## src/rtl/mod_desplazador_pkg.sv

```systemverilog
// rtl/mod_desplazador_pkg.sv - shared operation and state encodings for the sequential shifter
package mod_desplazador_pkg;

    typedef enum logic [1:0] {
        MODE_SRL = 2'b00,
        MODE_SLL = 2'b01,
        MODE_SRA = 2'b10,
        MODE_ROR = 2'b11
    } mode_e;

    typedef enum logic [1:0] {
        ST_IDLE  = 2'b00,
        ST_SHIFT = 2'b01,
        ST_FIN   = 2'b10
    } state_e;

endpackage

```

## src/rtl/mod_desplazador_secuencial_if.sv

```systemverilog
// rtl/mod_desplazador_secuencial_if.sv - request/result bundle between requester and shifter
interface mod_desplazador_secuencial_if #(
    parameter int WIDTH = 6
);
    localparam int AMT_W = $clog2(WIDTH);

    logic             START;
    logic [1:0]       MODE;
    logic [WIDTH-1:0] A;
    logic [AMT_W-1:0] SHAMT;
    logic [WIDTH-1:0] Y;
    logic             C;
    logic             BUSY;
    logic             DONE;

    modport master (
        output START, MODE, A, SHAMT,
        input  Y, C, BUSY, DONE
    );

    modport slave (
        input  START, MODE, A, SHAMT,
        output Y, C, BUSY, DONE
    );

endinterface

```

## src/rtl/mod_desplazador_paso.sv

```systemverilog
// rtl/mod_desplazador_paso.sv - one single-bit shift/rotate step, purely combinational
module mod_desplazador_paso
    import mod_desplazador_pkg::*;
#(
    parameter int WIDTH = 6
) (
    input  mode_e            mode,
    input  logic [WIDTH-1:0] din,
    output logic [WIDTH-1:0] dout,
    output logic             ejected
);

    always_comb begin
        dout    = din;
        ejected = 1'b0;
        case (mode)
            MODE_SRL: begin
                dout    = {1'b0, din[WIDTH-1:1]};
                ejected = din[0];
            end
            MODE_SLL: begin
                dout    = {din[WIDTH-2:0], 1'b0};
                ejected = din[WIDTH-1];
            end
            MODE_SRA: begin
                dout    = {din[WIDTH-1], din[WIDTH-1:1]};
                ejected = din[0];
            end
            MODE_ROR: begin
                dout    = {din[0], din[WIDTH-1:1]};
                ejected = din[0];
            end
            default: begin
                dout    = din;
                ejected = 1'b0;
            end
        endcase
    end

endmodule

```

## src/rtl/mod_desplazador_secuencial.sv

```systemverilog
// rtl/mod_desplazador_secuencial.sv - multi-cycle shifter, one bit per clock, SHAMT+1 cycle latency
module mod_desplazador_secuencial
    import mod_desplazador_pkg::*;
#(
    parameter int WIDTH = 6
) (
    input  logic CLK,
    input  logic RST_N,
    mod_desplazador_secuencial_if.slave bus
);

    localparam int AMT_W = $clog2(WIDTH);

    state_e           state_q, state_d;
    mode_e            mode_q, mode_d;
    logic [AMT_W-1:0] cnt_q, cnt_d;
    logic [WIDTH-1:0] work_q, work_d;
    logic             cw_q, cw_d;
    logic [WIDTH-1:0] y_q, y_d;
    logic             c_q, c_d;

    logic [WIDTH-1:0] step_val;
    logic             step_ej;

    mod_desplazador_paso #(.WIDTH(WIDTH)) u_paso (
        .mode    (mode_q),
        .din     (work_q),
        .dout    (step_val),
        .ejected (step_ej)
    );

    always_ff @(posedge CLK or negedge RST_N) begin
        if (!RST_N) begin
            state_q <= ST_IDLE;
            mode_q  <= MODE_SRL;
            cnt_q   <= '0;
            work_q  <= '0;
            cw_q    <= 1'b0;
            y_q     <= '0;
            c_q     <= 1'b0;
        end else begin
            state_q <= state_d;
            mode_q  <= mode_d;
            cnt_q   <= cnt_d;
            work_q  <= work_d;
            cw_q    <= cw_d;
            y_q     <= y_d;
            c_q     <= c_d;
        end
    end

    // The running carry lives in cw_q so the visible C only changes at completion.
    always_comb begin
        state_d = state_q;
        mode_d  = mode_q;
        cnt_d   = cnt_q;
        work_d  = work_q;
        cw_d    = cw_q;
        y_d     = y_q;
        c_d     = c_q;
        case (state_q)
            ST_IDLE: begin
                if (bus.START) begin
                    work_d  = bus.A;
                    cnt_d   = bus.SHAMT;
                    mode_d  = mode_e'(bus.MODE);
                    cw_d    = 1'b0;
                    state_d = ST_SHIFT;
                end
            end
            ST_SHIFT: begin
                if (cnt_q != '0) begin
                    work_d = step_val;
                    cw_d   = step_ej;
                    cnt_d  = cnt_q - AMT_W'(1);
                end else begin
                    y_d     = work_q;
                    c_d     = cw_q;
                    state_d = ST_FIN;
                end
            end
            ST_FIN: begin
                state_d = ST_IDLE;
            end
            default: begin
                state_d = ST_IDLE;
            end
        endcase
    end

    assign bus.Y    = y_q;
    assign bus.C    = c_q;
    assign bus.BUSY = (state_q != ST_IDLE);
    assign bus.DONE = (state_q == ST_FIN);

endmodule

```

## src/flat_wrapper.sv

```systemverilog
// flat-port wrapper written by rule: the top's interface ports become plain ports
module mod_desplazador_secuencial_flat import mod_desplazador_pkg::*;
#(
    parameter int WIDTH = 6
)
  (CLK, RST_N, bus_START, bus_MODE, bus_A, bus_SHAMT, bus_Y, bus_C, bus_BUSY, bus_DONE);
  mod_desplazador_secuencial_if #(.WIDTH(WIDTH)) bus_i ();
  input  logic CLK;
  input  logic RST_N;
  input wire logic [$bits(bus_i.START)-1:0] bus_START;
  input wire logic [$bits(bus_i.MODE)-1:0] bus_MODE;
  input wire logic [$bits(bus_i.A)-1:0] bus_A;
  input wire logic [$bits(bus_i.SHAMT)-1:0] bus_SHAMT;
  output wire logic [$bits(bus_i.Y)-1:0] bus_Y;
  output wire logic [$bits(bus_i.C)-1:0] bus_C;
  output wire logic [$bits(bus_i.BUSY)-1:0] bus_BUSY;
  output wire logic [$bits(bus_i.DONE)-1:0] bus_DONE;
  assign bus_i.START = bus_START;
  assign bus_i.MODE = bus_MODE;
  assign bus_i.A = bus_A;
  assign bus_i.SHAMT = bus_SHAMT;
  assign bus_Y = bus_i.Y;
  assign bus_C = bus_i.C;
  assign bus_BUSY = bus_i.BUSY;
  assign bus_DONE = bus_i.DONE;
  mod_desplazador_secuencial #(.WIDTH(WIDTH)) u_core (.CLK(CLK), .RST_N(RST_N), .bus(bus_i));
endmodule
```

## config.mk

```make
export PLATFORM = asap7
export DESIGN_NAME = mod_desplazador_secuencial_flat
export DESIGN_NICKNAME = d
export VERILOG_FILES = /design/src/rtl/mod_desplazador_pkg.sv /design/src/rtl/mod_desplazador_secuencial_if.sv /design/src/rtl/mod_desplazador_paso.sv /design/src/rtl/mod_desplazador_secuencial.sv /design/src/flat_wrapper.sv
export SDC_FILE = /design/constraint.sdc
export NUM_CORES = 1
export LEC_CHECK = 0
export ABC_AREA = 1
export BUFFER_PORTS_ARGS = -buffer_cell BUFx2_ASAP7_75t_R
export CORE_MARGIN = 1.2
export CORE_UTILIZATION = 60
export CORNER = TC
export DETAILED_ROUTE_END_ITERATION = 16
export GPL_TIMING_DRIVEN = 0
export MAX_ROUTING_LAYER = M5
export PLACE_DENSITY_LB_ADDON = 0.15
export SYNTH_ARGS = -nofsm -noshare
export SYNTH_HDL_FRONTEND = slang
export SYNTH_SLANG_ARGS = --single-unit
```

## constraint.sdc

```tcl
# times in ps, capacitances in fF
create_clock -name CLK -period 460 [get_ports CLK]
set_clock_uncertainty 15 [all_clocks]
set_input_delay 46 -clock CLK [delete_from_list [all_inputs] [get_ports CLK]]
set_output_delay 46 -clock CLK [all_outputs]
set_load 10 [all_outputs]
```

* Word level (Yosys, flattened, before mapping) *
Index checks and enable logic that the tools add are counted.
W data, S select, Z words.

word-level totals
  output and inout bits = 9
  word-level logic and storage cells = 44
  flip-flop bits (word level) = 21

operators by class
  equality and inequality tests = 9
  $add $sub $neg = 1
  bitwise logic cells = 1
  muxes and demuxes = 14
  reductions and logical operators = 11

operators with widths
  kind                   count
  $pmux W6 S4            1
  $mux W6                2
  $pmux W6 S2            1
  $eq A2 B2 Y1 const B   3
  $mux W3                2
  $ne A2 B2 Y1 const B   3
  $pmux W3 S2            1
  $reduce_and A2 Y1      3
  $eq A2 B1 Y1 const B   2
  $logic_not A2 Y1       2
  $mux W2                2
  $pmux W1 S2            2
  $pmux W2 S2            1
  $reduce_and A4 Y1      1
  $reduce_bool A2 Y1     2
  $reduce_and A3 Y1      1
  $reduce_bool A3 Y1     1
  $reduce_or A3 Y1       1
  $sub A3 B1 Y3 const B  1
  $mux W1                2
  $ne A2 B1 Y1 const B   1
  $not A1 Y1             1

* Longest topological paths before layout *
Gate-level depths: netlist of run 1.

  word-level depth = 5
  gate-level depth with buffers = 6
  mapped depth without buffers = 6

* Cells and area by module *
A second synthesis of run 1 with hierarchy kept.

second synthesis, totals
  cells, all modules = 169
  area total of the unflattened synthesis = 23.401 um2

modules (own cells, without submodules)
  module                      sequential area each (um2)  cells an instance  instances  area an instance (um2)
  mod_desplazador_secuencial  7.961                       145                1          20.776
  mod_desplazador_paso        0.000                       24                 1          2.624

* Worst setup path after synthesis of run 1 *
No wires, ideal clock.

  path kind = register to register
  from = reg u_core.state_q[1]
  to = reg u_core.work_q[0]
  library setup time = 24.4 ps
  data required time = 420.6 ps
  period minus slack after synthesis = 240.5 ps
  cell stages (with the launch flop) = 7
  arrival = 201.1 ps
  slack = 219.5 ps
  buffers on the path = 1
  path through = DFFASRHQNx1 -> INVx2 -> NOR2x2 -> AOI21x1 -> BUFx12f -> NAND2x2 -> OAI21x1

between the ends
  longest elaborated chain between the ends = 3
  elaborated cells between the ends (all ways) = 7

RTL lines
  element                                                  RTL line                          source
  start, declared                                          mod_desplazador_secuencial.sv:14  state_e state_q, state_d;
  start signal, assigned                                   mod_desplazador_secuencial.sv:42  state_q <= state_d;
  $eq A2 B1 Y1 / $logic_not A2 Y1 (equally long branches)  mod_desplazador_secuencial.sv:61  case (state_q)
  $ne A2 B1 Y1 (no line) (tied with other cells)           --
  $reduce_and A3 Y1 (no line)                              --
  end signal, assigned                                     mod_desplazador_secuencial.sv:45  work_q <= work_d;
  end, declared                                            mod_desplazador_secuencial.sv:17  logic [WIDTH-1:0] work_q, work_d;

Parallel ways exist; a longest one is shown, timed or not.
A chain may end at the register's enable or synchronous reset.

* Worst setup path after layout of run 1 *
  from = reg u_core.state_q[1]
  to = out bus_BUSY

between the ends
  longest elaborated chain between the ends = 1

RTL lines
  element             RTL line                          source
  $reduce_bool A2 Y1  mod_desplazador_secuencial.sv:93  assign bus.BUSY = (state_q != ST_IDLE);
  end, declared       flat_wrapper.sv:16                output wire logic [$bits(bus_i.BUSY)-1:0] bus_BUSY;

Every way passes these cells.

==> results of run 1 <==
cells in the final DEF, fill, tap and decap left out, drive strengths merged:
master     synthesis  layout
DFFASRHQN         21      21
OAI21             13      13
TIEHI              1      21
NAND2             26      26
XOR2               1       1
INV               22      22
AND2               6       6
OAI22              1       1
AOI22              1       1
BUF                4      33
AND3               1       1
AOI21             12      12
NOR2              18      18
AO22               1       1
AO21               9       9
worst paths after layout:
| path | end | cells after the start | slack (ps) |
|---|---|---|---|
| min in group asynchronous | u_core.bus.Y[0] | 2 | 5 |
| hold / removal | u_core.work_q[0] | 3 | 2 |
| setup / recovery | bus_BUSY | 3 | 192 |
| max in group asynchronous | u_core.cnt_q[0] | 2 | 399 |
| setup reg to reg | u_core.work_q[1] | 6 | 199 |
| hold reg to reg | u_core.cw_q | 1 | 41 |
worst register-to-register path, stage delays in order (launching register included):
cell,delay [ps]
DFFASRHQNx1,84
INVx2,19
NOR2x2,28
AOI21x1,44
BUFx12f,33
NAND2x2,13
OAI21x1,8
power by group:
part | total, mW | internal, mW | switching [mW]
Clock | 0.0248 | 0.00890 | 0.0159
Combinational | 0.260 | 0.0917 | 0.168
Sequential | 0.114 | 0.0868 | 0.0276
area by class of cell:
cell class / count / area (um2)
multi-input combinational: 89 / 9.156
sequential: 21 / 7.961
fill: 159 / 6.751
timing repair buffer: 25 / 1.823
tap: 40 / 1.166
inverter: 22 / 0.9769
tie: 21 / 0.9185
buffer: 4 / 0.6998
clock buffer: 4 / 0.2916
flip-flops by register name, indices dropped and copies added (netlist names):
register,count
u_core.bus.Y,6
u_core.work_q,6
u_core.cnt_q,3
u_core.mode_q,2
u_core.state_q,2
u_core.bus.C,1
u_core.cw_q,1
layer usage:
metal / global-route usage, % / vias up
M1: - / 501
M2: 13.69 / 652
M3: 12.67 / 52
M4: 1.178 / 12
M5: 1.905 / 0
M6: - / 0
M7: - / -
logic make-up (layout without fill, tap and decap cells):
kind of cell / Yosys count / in the layout / share of synthesized area, %
DFF: 21 / 21 / 42.26
xor gates and xnor gates: 1 / 1 / 0.8514
buffers and inverters: 26 / 55 / 8.901
and+or+nand+nor: 51 / 51 / 25.85
AOI/OAI and AO/OA: 37 / 37 / 21.90
other: 1 / 21 / 0.2322
Yosys cell counts:
master / number
OAI21x1: 13
OAI22x1: 1
NAND2x1: 20
AOI21x1: 12
AO21x1: 9
NAND2x2: 6
NOR2x1: 17
INVx1: 21
INVx2: 1
AND2x2: 6
XOR2x2: 1
TIEHIx1: 1
AOI22x1: 1
BUFx6f: 3
DFFASRHQNx1: 21
AO22x1: 1
NOR2x2: 1
BUFx12f: 1
AND3x1: 1
repair_timing:
action | 4_1_cts | 5_1_grt
hold buffers | 3 | 0
hold endpoints to repair | 23 | 0
resized for setup | 0 | 0
per-stage QoR:
stage / cells / hold WS [ps] / setup WS (ps) / utilization (%)
CTS: 226 / 1.029 / 190.6 / 77.30
detailed placement: 219 / 43.77 / 201.0 / 75.59
finish: 226 / 1.671 / 191.9 / 77.30
floorplan: 157 / 9.837 / 219.5 / -
global placement: 219 / 43.23 / 203.5 / 75.59
global route: 226 / 0.004260 / 184.1 / 77.30
==> impl_metrics.yaml, run 1 <==
synthesis:
  netlist_area_um2: 18.84
  synth-seq-cells: 21
  synthCells: 137
  ys_types: 19
  synth_top_area_share_pct: 42.26
  yosysTopAreaCell: "DFFASRHQNx1"
  ys_seq_area_share_pct: 42.26
  avgSynthCellArea_um2: 0.1375
  synth_area_leaders: "DFFASRHQNx1 (42%), NAND2x1 (9.3%), OAI21x1 (8.0%), NOR2x1 (7.9%), AOI21x1 (7.4%)"
  yosys_warnings: 1
critical_path:
  cp-start-kind: "flip-flop"
  path_class: "flip-flop to primary output"
  cp_top_family: "flip-flops"
  slowest_delay_ps: 84
  critPathLaunch: "u_core.state_q[1]"
  required_ps: 399
  worst-path-buf-inv: 2
  endpoint_kind: "primary output"
  worst_path_max_delay_cell: "DFFASRHQNx1"
  worstPathArrival_ps: 207
  cp_cell_sequence: "AND2x2, INVx1, BUFx2"
  regToRegStartpoint: "u_core.state_q[1]"
  path_max_fanout: 5
sta:
  setup_viol: 0
  slew_headroom_pct: 71.50
  tightest_slew_ps: 91.20
  grt_setup_unrepaired: "false"
  slew_viol_final: 0
  fin_tns_setup_ps: 0
  post-route-min-period_ps: 268.1
  max_freq_mhz: 3730
  hold_violations: 0
  finalCritPeriodShare_pct: 58.28
clock_tree:
  cts_made_buffers: 3
  cts_tree: "built"
  clkLatencyLatePin_ps: 46
  postCtsSetupBuffers: 0
  clockBufferDepth: 2
  cts-root-buf: "BUFx2"
  clk_pin_slew_ps: 35
  cts_sinks: 21
  htree_levels: 1
global_routing:
  grt_max_degree: 22
  grt_pass1_wl_um: 530
  grt_pass1_vias: 1208
  grt_overflow_total: 0
  grt.total_usage_pct: 7.912
final_layout:
  syn2layout_area_growth_pct: 22.06
  drive_gt1_share_pct: 25.81
  final_area_um2: 22.99
  nets: 201
  num_antenna_cells: 0
run_status:
  status: "complete, no violations"
flow_run:
  max-cap-violations: 0
place:
  dp_hpwl_um: 244.9
  portBuffers: 22
  gp_congestion: 0.4883
  dpl_cell_area_um2: 22.48
detailed_routing:
  routed.top_layer: "M5"
  drt-vias-per-instance: 5.385
  wl_m3_um: 155
  routedWlPerCell_um: 1.323
  drtAntennaViolNets: 0
  drt_wl_total_um: 299
  drt-initial-drc-count: 18
  via_count: 1217
  drt-m2-wl_um: 114
  first_pass_iters: 2
  wl_m4_um: 19
  drcViolationCount: 0
power_and_ir_drop:
  powerDensity_nw_per_um2: 17350
  leakagePower_nw: 14.28
  peakVddDrop_mv: 8.747
  total_power_mw: 0.3990
floorplan:
  die_w_um: 8.003
  dieArea_um2: 64.05
  start_util_pct: 63.33
  core_area_um2: 29.74
  die_h_um: 8.003
  rows: 20
  pin_count: 23
hold_path:
  hp-class: "input port to flip-flop"
  min_from: "bus_A[0]"
Note: power is estimated with default switching activity, not from simulation.
==> inputs of run 2 (changes only) <==
--- a/config.mk
+++ b/config.mk
@@ -5,10 +5,10 @@
 export SDC_FILE = /design/constraint.sdc
 export NUM_CORES = 1
 export LEC_CHECK = 0
-export ABC_AREA = 1
+export ABC_AREA = 0
 export BUFFER_PORTS_ARGS = -buffer_cell BUFx2_ASAP7_75t_R
 export CORE_MARGIN = 1.2
-export CORE_UTILIZATION = 60
+export CORE_UTILIZATION = 50
 export CORNER = TC
 export DETAILED_ROUTE_END_ITERATION = 16
 export GPL_TIMING_DRIVEN = 0
==> constraint.sdc (replaced) <==
# times in ps, capacitances in fF
create_clock -name CLK -period 240 [get_ports CLK]
set_clock_uncertainty 15 [all_clocks]
set_input_delay 24 -clock CLK [delete_from_list [all_inputs] [get_ports CLK]]
set_output_delay 24 -clock CLK [all_outputs]
set_load 10 [all_outputs]
==> run 2 against run 1 <==
  * Worst hold slack gained 5.2 ps
  * Count of clock-buffer cells in the layout is the same
  * Die area grew 6.6%
  * Register-to-register slack lost 200 ps
  * Critical endpoint is now u_core.cw_q
  * Highest routed layer unchanged
==> impl_metrics.yaml, run 2 <==
clock_tree:
  clk_pin_slew_ps: 39
  clockBufferDepth: 2
  clkLatencyLatePin_ps: 48
  cts_sinks: 21
  cts-root-buf: "BUFx2"
  cts_made_buffers: 3
  htree_levels: 1
  cts_tree: "built"
synthesis:
  netlist_top_cells_count: "DFFASRHQNx1 (21), INVx1 (21), AO21x1 (14)"
  ys_seq_area_share_pct: 46.31
  synthCells: 123
  netlist_area_um2: 17.19
  yosysTopAreaCell: "DFFASRHQNx1"
  ys_types: 28
  synth_top_flop_cell: "DFFASRHQNx1"
  avgSynthCellArea_um2: 0.1398
  async_flop_share_pct: 100.0
  synth_area_leaders: "DFFASRHQNx1 (46%), AO21x1 (7.1%), OA21x2 (6.5%), OA211x2 (6.1%), INVx1 (5.3%)"
  yosys_warnings: 1
  synth_top_area_share_pct: 46.31
  synth-seq-cells: 21
floorplan:
  pin_count: 23
  die_w_um: 8.263
  core_area_um2: 32.76
  start_util_pct: 52.47
  rows: 21
  die_h_um: 8.263
  dieArea_um2: 68.28
final_layout:
  fill_cells: 147
  ff_latch_area_um2: 7.961
  nets: 216
  num_antenna_cells: 0
  instances_no_fill: 243
  syn2layout_area_growth_pct: 43.85
  final_cell_mix: "BUFx2 (38), DFFASRHQNx1 (21), TIEHIx1 (21)"
  drive_gt1_share_pct: 48.26
  final_common_cell: "BUFx2"
  final_util_pct: 75.48
  multi_input_area_um2: 7.844
global_routing:
  grt_pass1_wl_um: 585
  grt_pass1_vias: 1352
  grt.total_usage_pct: 8.598
  grt_max_degree: 22
  grt_overflow_total: 0
detailed_routing:
  first_pass_iters: 4
  drcViolationCount: 0
  via_count: 1426
  drt-initial-drc-count: 29
  drt-vias-per-instance: 5.868
  drt_wl_total_um: 364
  routedWlPerCell_um: 1.498
  drtAntennaViolNets: 0
critical_path:
  cp-start-kind: "flip-flop"
  path_class: "flip-flop to flip-flop"
  endpoint_kind: "flip-flop"
  worstPathArrival_ps: 258
  path_max_fanout: 5
  reg2reg_depth: 5
  critPathLaunch: "u_core.state_q[1]"
  regToRegStartpoint: "u_core.state_q[1]"
  required_ps: 259
sta:
  fin_tns_setup_ps: 0
  finalCritPeriodShare_pct: 99.74
  grt_setup_unrepaired: "true"
  slew_headroom_pct: 70.86
  fin_ws_ps: 0.6222
  slew_viol_final: 0
  hold_violations: 0
  max_freq_mhz: 4178
  post-route-min-period_ps: 239.4
  tightest_slew_ps: 93.25
  setup_viol: 0
run_status:
  status: "complete, no violations"
place:
  portBuffers: 22
  dp_hpwl_um: 229.4
  dp.cells: 207
  pre_cts_ws_ps: -20.14
  gp_congestion: 0.5140
flow_run:
  max-cap-violations: 0
hold_path:
  hp-class: "input port to flip-flop"
  min_from: "bus_START"
  min_path_cells: 3
power_and_ir_drop:
  leakagePower_nw: 18.85
  peakVddDrop_mv: 23.09
  powerDensity_nw_per_um2: 35420
## run 2: cell count changes after synthesis, moves of 4 or more
cell and change:
NOR2x1 -15, OA211x2 +9, AND2x2 -4, OA21x2 +11, AOI21x1 -11, NAND2x1 -10, AO21x1 +5, OR3x1 +5
NAND2x2 -5, OAI21x1 -12
## run 2: power breakdown
part           switching [mW]  total [mW]  leakage, nW  internal [mW]
combinational           0.298       0.587         14.6          0.289
sequential             0.0404       0.227         3.78          0.186
clock                  0.0321      0.0625        0.512         0.0304
## run 2: cells by family after synthesis
kind of cell           share of synthesized area [%]
other                                         0.2545
AND/OR/NAND/NOR                                16.28
flip-flops                                     46.31
AO/OA/AOI/OAI                                  27.74
buffers and inverters                          9.415
## run 2: critical path, stage by stage, from the launching register on
cell	delay, ps
DFFASRHQNx1	71
BUFx6f	26
BUFx6f	18
OA21x2	30
AND4x2	36
AO32x2	28
## run 2: per-layer routing
metal	up-vias	wire length [um]	part of all wire, %	track usage [%]
M5	0	15	4.1	2.467
M4	15	39	11	2.072
M3	92	189	52	13.66
M6	0	0	0	-
M7	-	0	0	-
M2	763	119	33	13.88
M1	556	-	-	-
## run 2: what timing repair did
action / CTS / global route
pin swaps: 3 / 10
setup endpoints to repair: 18 / 15
cloned: 0 / 1
resized for setup: 10 / 11
setup buffers: 14 / 4
endpoints found under the hold margin: 29 / 0
hold buffers: 14 / 0
## run 2: per-stage QoR
| stage | area, um2 | power (mW) | hold slack, ps |
|---|---|---|---|
| 6_report | 24.73 | 0.8760 | 6.911 |
| 3_3_place_gp | 20.89 | 0.7038 | 25.39 |
| 3_5_place_dp | 20.89 | 0.7083 | 25.83 |
| 4_1_cts | 23.97 | 0.8436 | 3.829 |
| 5_1_grt | 24.73 | 0.9087 | 6.503 |
| 2_1_floorplan | 18.06 | 0.6451 | -12.16 |
## run 2: final cells by class
cell class	count	share of cell area, %
plain buffers	5	2.417
tie cells	21	3.715
flip-flops and latches	21	32.19
inverters	24	4.658
repair buffers	53	18.63
well taps	42	4.953
clock buffers	4	1.710
multi-input cells	73	31.72
## run 2: path summary, 6_finish.rpt
| path | to | slack [ps] |
|---|---|---|
| max reg2reg | u_core.cw_q | 0.6 |
| min in group asynchronous | u_core.bus.Y[0] | 11 |
| max | u_core.cw_q | 0.6 |
| max in group asynchronous | u_core.mode_q[0] | 168 |
| min | u_core.mode_q[1] | 7 |
| min reg2reg | u_core.work_q[1] | 50 |
==> inputs of run 3 (changes only) <==
--- a/config.mk
+++ b/config.mk
@@ -8,7 +8,7 @@
 export ABC_AREA = 0
 export BUFFER_PORTS_ARGS = -buffer_cell BUFx2_ASAP7_75t_R
 export CORE_MARGIN = 1.2
-export CORE_UTILIZATION = 50
+export CORE_UTILIZATION = 56
 export CORNER = TC
 export DETAILED_ROUTE_END_ITERATION = 16
 export GPL_TIMING_DRIVEN = 0
==> constraint.sdc (replaced) <==
# times in ps, capacitances in fF
create_clock -name CLK -period 260 [get_ports CLK]
set_clock_uncertainty 15 [all_clocks]
set_input_delay 26 -clock CLK [delete_from_list [all_inputs] [get_ports CLK]]
set_output_delay 26 -clock CLK [all_outputs]
set_load 5 [all_outputs]
==> run 3 against run 2 <==
  * The run now ends with negative hold slack unresolved
  * Sequential power shrank 6%
  * First-iteration DRC count is 6.9% lower
  * Combinational power is 28% lower
  * Cell area is 9.4% lower
  * Count of clock-buffer cells in the layout unchanged
  * Largest power group unchanged
  * Worst setup slack better by 6.1 ps
  * Via count is 8.2% lower
  * Critical path depth did not move
==> impl_metrics.yaml, run 3 (synthesized netlist as in run 2, its figures left out) <==
critical_path:
  crit_path_end: "u_core.cw_q"
  worstPathArrival_ps: 273
  required_ps: 280
  endpoint_kind: "flip-flop"
  worst-r2r-setup-slack_ps: 7
  path_max_fanout: 10
  critPathLaunch: "u_core.cnt_q[1]"
  cp_cell_sequence: "INVx1, OR4x1, BUFx6f, NAND2x2, AO32x2"
  cp-start-kind: "flip-flop"
  worst_path_max_delay_cell: "DFFASRHQNx1"
  reg2reg_depth: 5
  slowest_delay_ps: 78
  r2r_end: "u_core.cw_q"
  path_class: "flip-flop to flip-flop"
  regToRegStartpoint: "u_core.cnt_q[1]"
place:
  dp.cells: 203
  dp_hpwl_um: 233.1
  portBuffers: 22
  gp_congestion: 0.5223
detailed_routing:
  drtAntennaViolNets: 0
  first_pass_iters: 2
  drt-vias-per-instance: 5.870
  drt-initial-drc-count: 27
  wl_m4_um: 38
  routedWlPerCell_um: 1.439
  drt_wl_total_um: 321
  via_count: 1309
  wl_m3_um: 167
  drt-m2-wl_um: 107
  drcViolationCount: 0
clock_tree:
  clockBufferDepth: 2
  clkLatencyLatePin_ps: 48
  htree_levels: 1
  clk_pin_slew_ps: 35
  cts_tree: "built"
  cts-root-buf: "BUFx2"
  cts_made_buffers: 3
  cts_sinks: 21
sta:
  grt_setup_unrepaired: "false"
  hold_violations: 1
  setup_viol: 0
  max_freq_mhz: 3947
  post-route-min-period_ps: 253.3
  slew_viol_final: 0
  fin_tns_setup_ps: 0
  finalCritPeriodShare_pct: 97.43
  tightest_slew_ps: 89.23
  fin_hold_ws_ps: -0.2463
  slew_headroom_pct: 72.12
floorplan:
  die_w_um: 7.940
  rows: 19
  core_area_um2: 27.98
  dieArea_um2: 63.04
  start_util_pct: 61.44
  die_h_um: 7.940
  pin_count: 23
run_status:
  status: "complete, but fails checks"
  violations: "negative hold slack"
global_routing:
  grt_max_degree: 22
  grt.total_usage_pct: 8.549
  grt_pass1_vias: 1199
  grt_overflow_total: 0
  grt_pass1_wl_um: 517
final_layout:
  syn2layout_area_growth_pct: 30.28
  final_common_cell: "BUFx2"
  drive_gt1_share_pct: 42.16
  nets: 200
  final_cell_mix: "BUFx2 (37), INVx1 (21), DFFASRHQNx1 (21), TIEHIx1 (21), AO21x1 (14)"
  instances_no_fill: 223
  final_util_pct: 80.04
  num_antenna_cells: 0
power_and_ir_drop:
  peakVddDrop_mv: 15.26
  total_power_mw: 0.6777
  powerDensity_nw_per_um2: 30260
  leakagePower_nw: 15.16
hold_path:
  hp-class: "input port to asynchronous set/reset pin"
flow_run:
  max-cap-violations: 0
run 3: cell count changes in the layout (fill, tap and decap cells not counted):
cell / delta
BUFx3: -7
BUFx6f: -5
AND2x2: +2
AND2x4: -2
INVx1: +2
BUFx10: -1
BUFx12f: -1
BUFx2: -1
INVx2: -1
INVx4: -1
NAND2x1: +1
NAND2x2: -1
OA21x2: -1
run 3: area by class of cell:
class	instances	area (um2)
sequential	21	7.961
multi-input combinational	72	7.567
fill	141	5.584
timing repair buffer	38	2.858
tap	38	1.108
inverter	24	1.094
tie	21	0.9185
buffer	5	0.5978
clock buffer	4	0.2916
run 3: per-layer routing:
| layer | vias to the layer above | GRT usage [%] | part of all wire, % |
|---|---|---|---|
| M1 | 522 | - | - |
| M2 | 699 | 13.45 | 33 |
| M3 | 79 | 13.87 | 52 |
| M4 | 9 | 2.459 | 12 |
| M5 | 0 | 2.031 | 2.2 |
| M6 | 0 | - | 0 |
| M7 | - | - | 0 |
run 3: through the flow:
stage | cell area [um2] | worst slack, ps
floorplan | 18.06 | 19.00
global placement | 20.78 | 4.307
detailed placement | 20.78 | 3.163
CTS | 21.88 | 1.975
global route | 22.39 | 0.3006
finish | 22.39 | 6.674
run 3: repair_timing:
item	4_1_cts	5_1_grt
hold buffers	9	2
gates resized for setup	2	1
setup buffers	1	4
endpoints found under the hold margin	25	2
endpoints found under the setup margin	2	1
pin swaps	0	0
run 3: how the worst min path moves through the flow:
| stage | from | end | cells past startpoint |
|---|---|---|---|
| 2_1_floorplan | RST_N | u_core.bus.C | 0 |
| 3_3_place_gp | RST_N | u_core.bus.Y[3] | 1 |
| 3_5_place_dp | RST_N | u_core.bus.Y[3] | 1 |
| 4_1_cts | bus_A[3] | u_core.work_q[3] | 4 |
| 5_1_grt | bus_A[4] | u_core.work_q[4] | 4 |
| 6_report | RST_N | u_core.bus.Y[3] | 3 |
run 3: power breakdown:
part | leakage, nW | total [mW] | internal (mW) | switching [mW]
logic | 11.1 | 0.420 | 0.208 | 0.212
clock network | 0.273 | 0.0446 | 0.0157 | 0.0288
registers | 3.78 | 0.213 | 0.172 | 0.0413
total | 15.2 | 0.678 | 0.396 | 0.282
run 3: critical path, delay by kind of cell (launching register included):
family / cells / cell delay (ps)
AOI/OAI and AO/OA: 1 / 39
buffers and inverters: 2 / 38
DFF: 1 / 78
and+or+nand+nor: 2 / 69
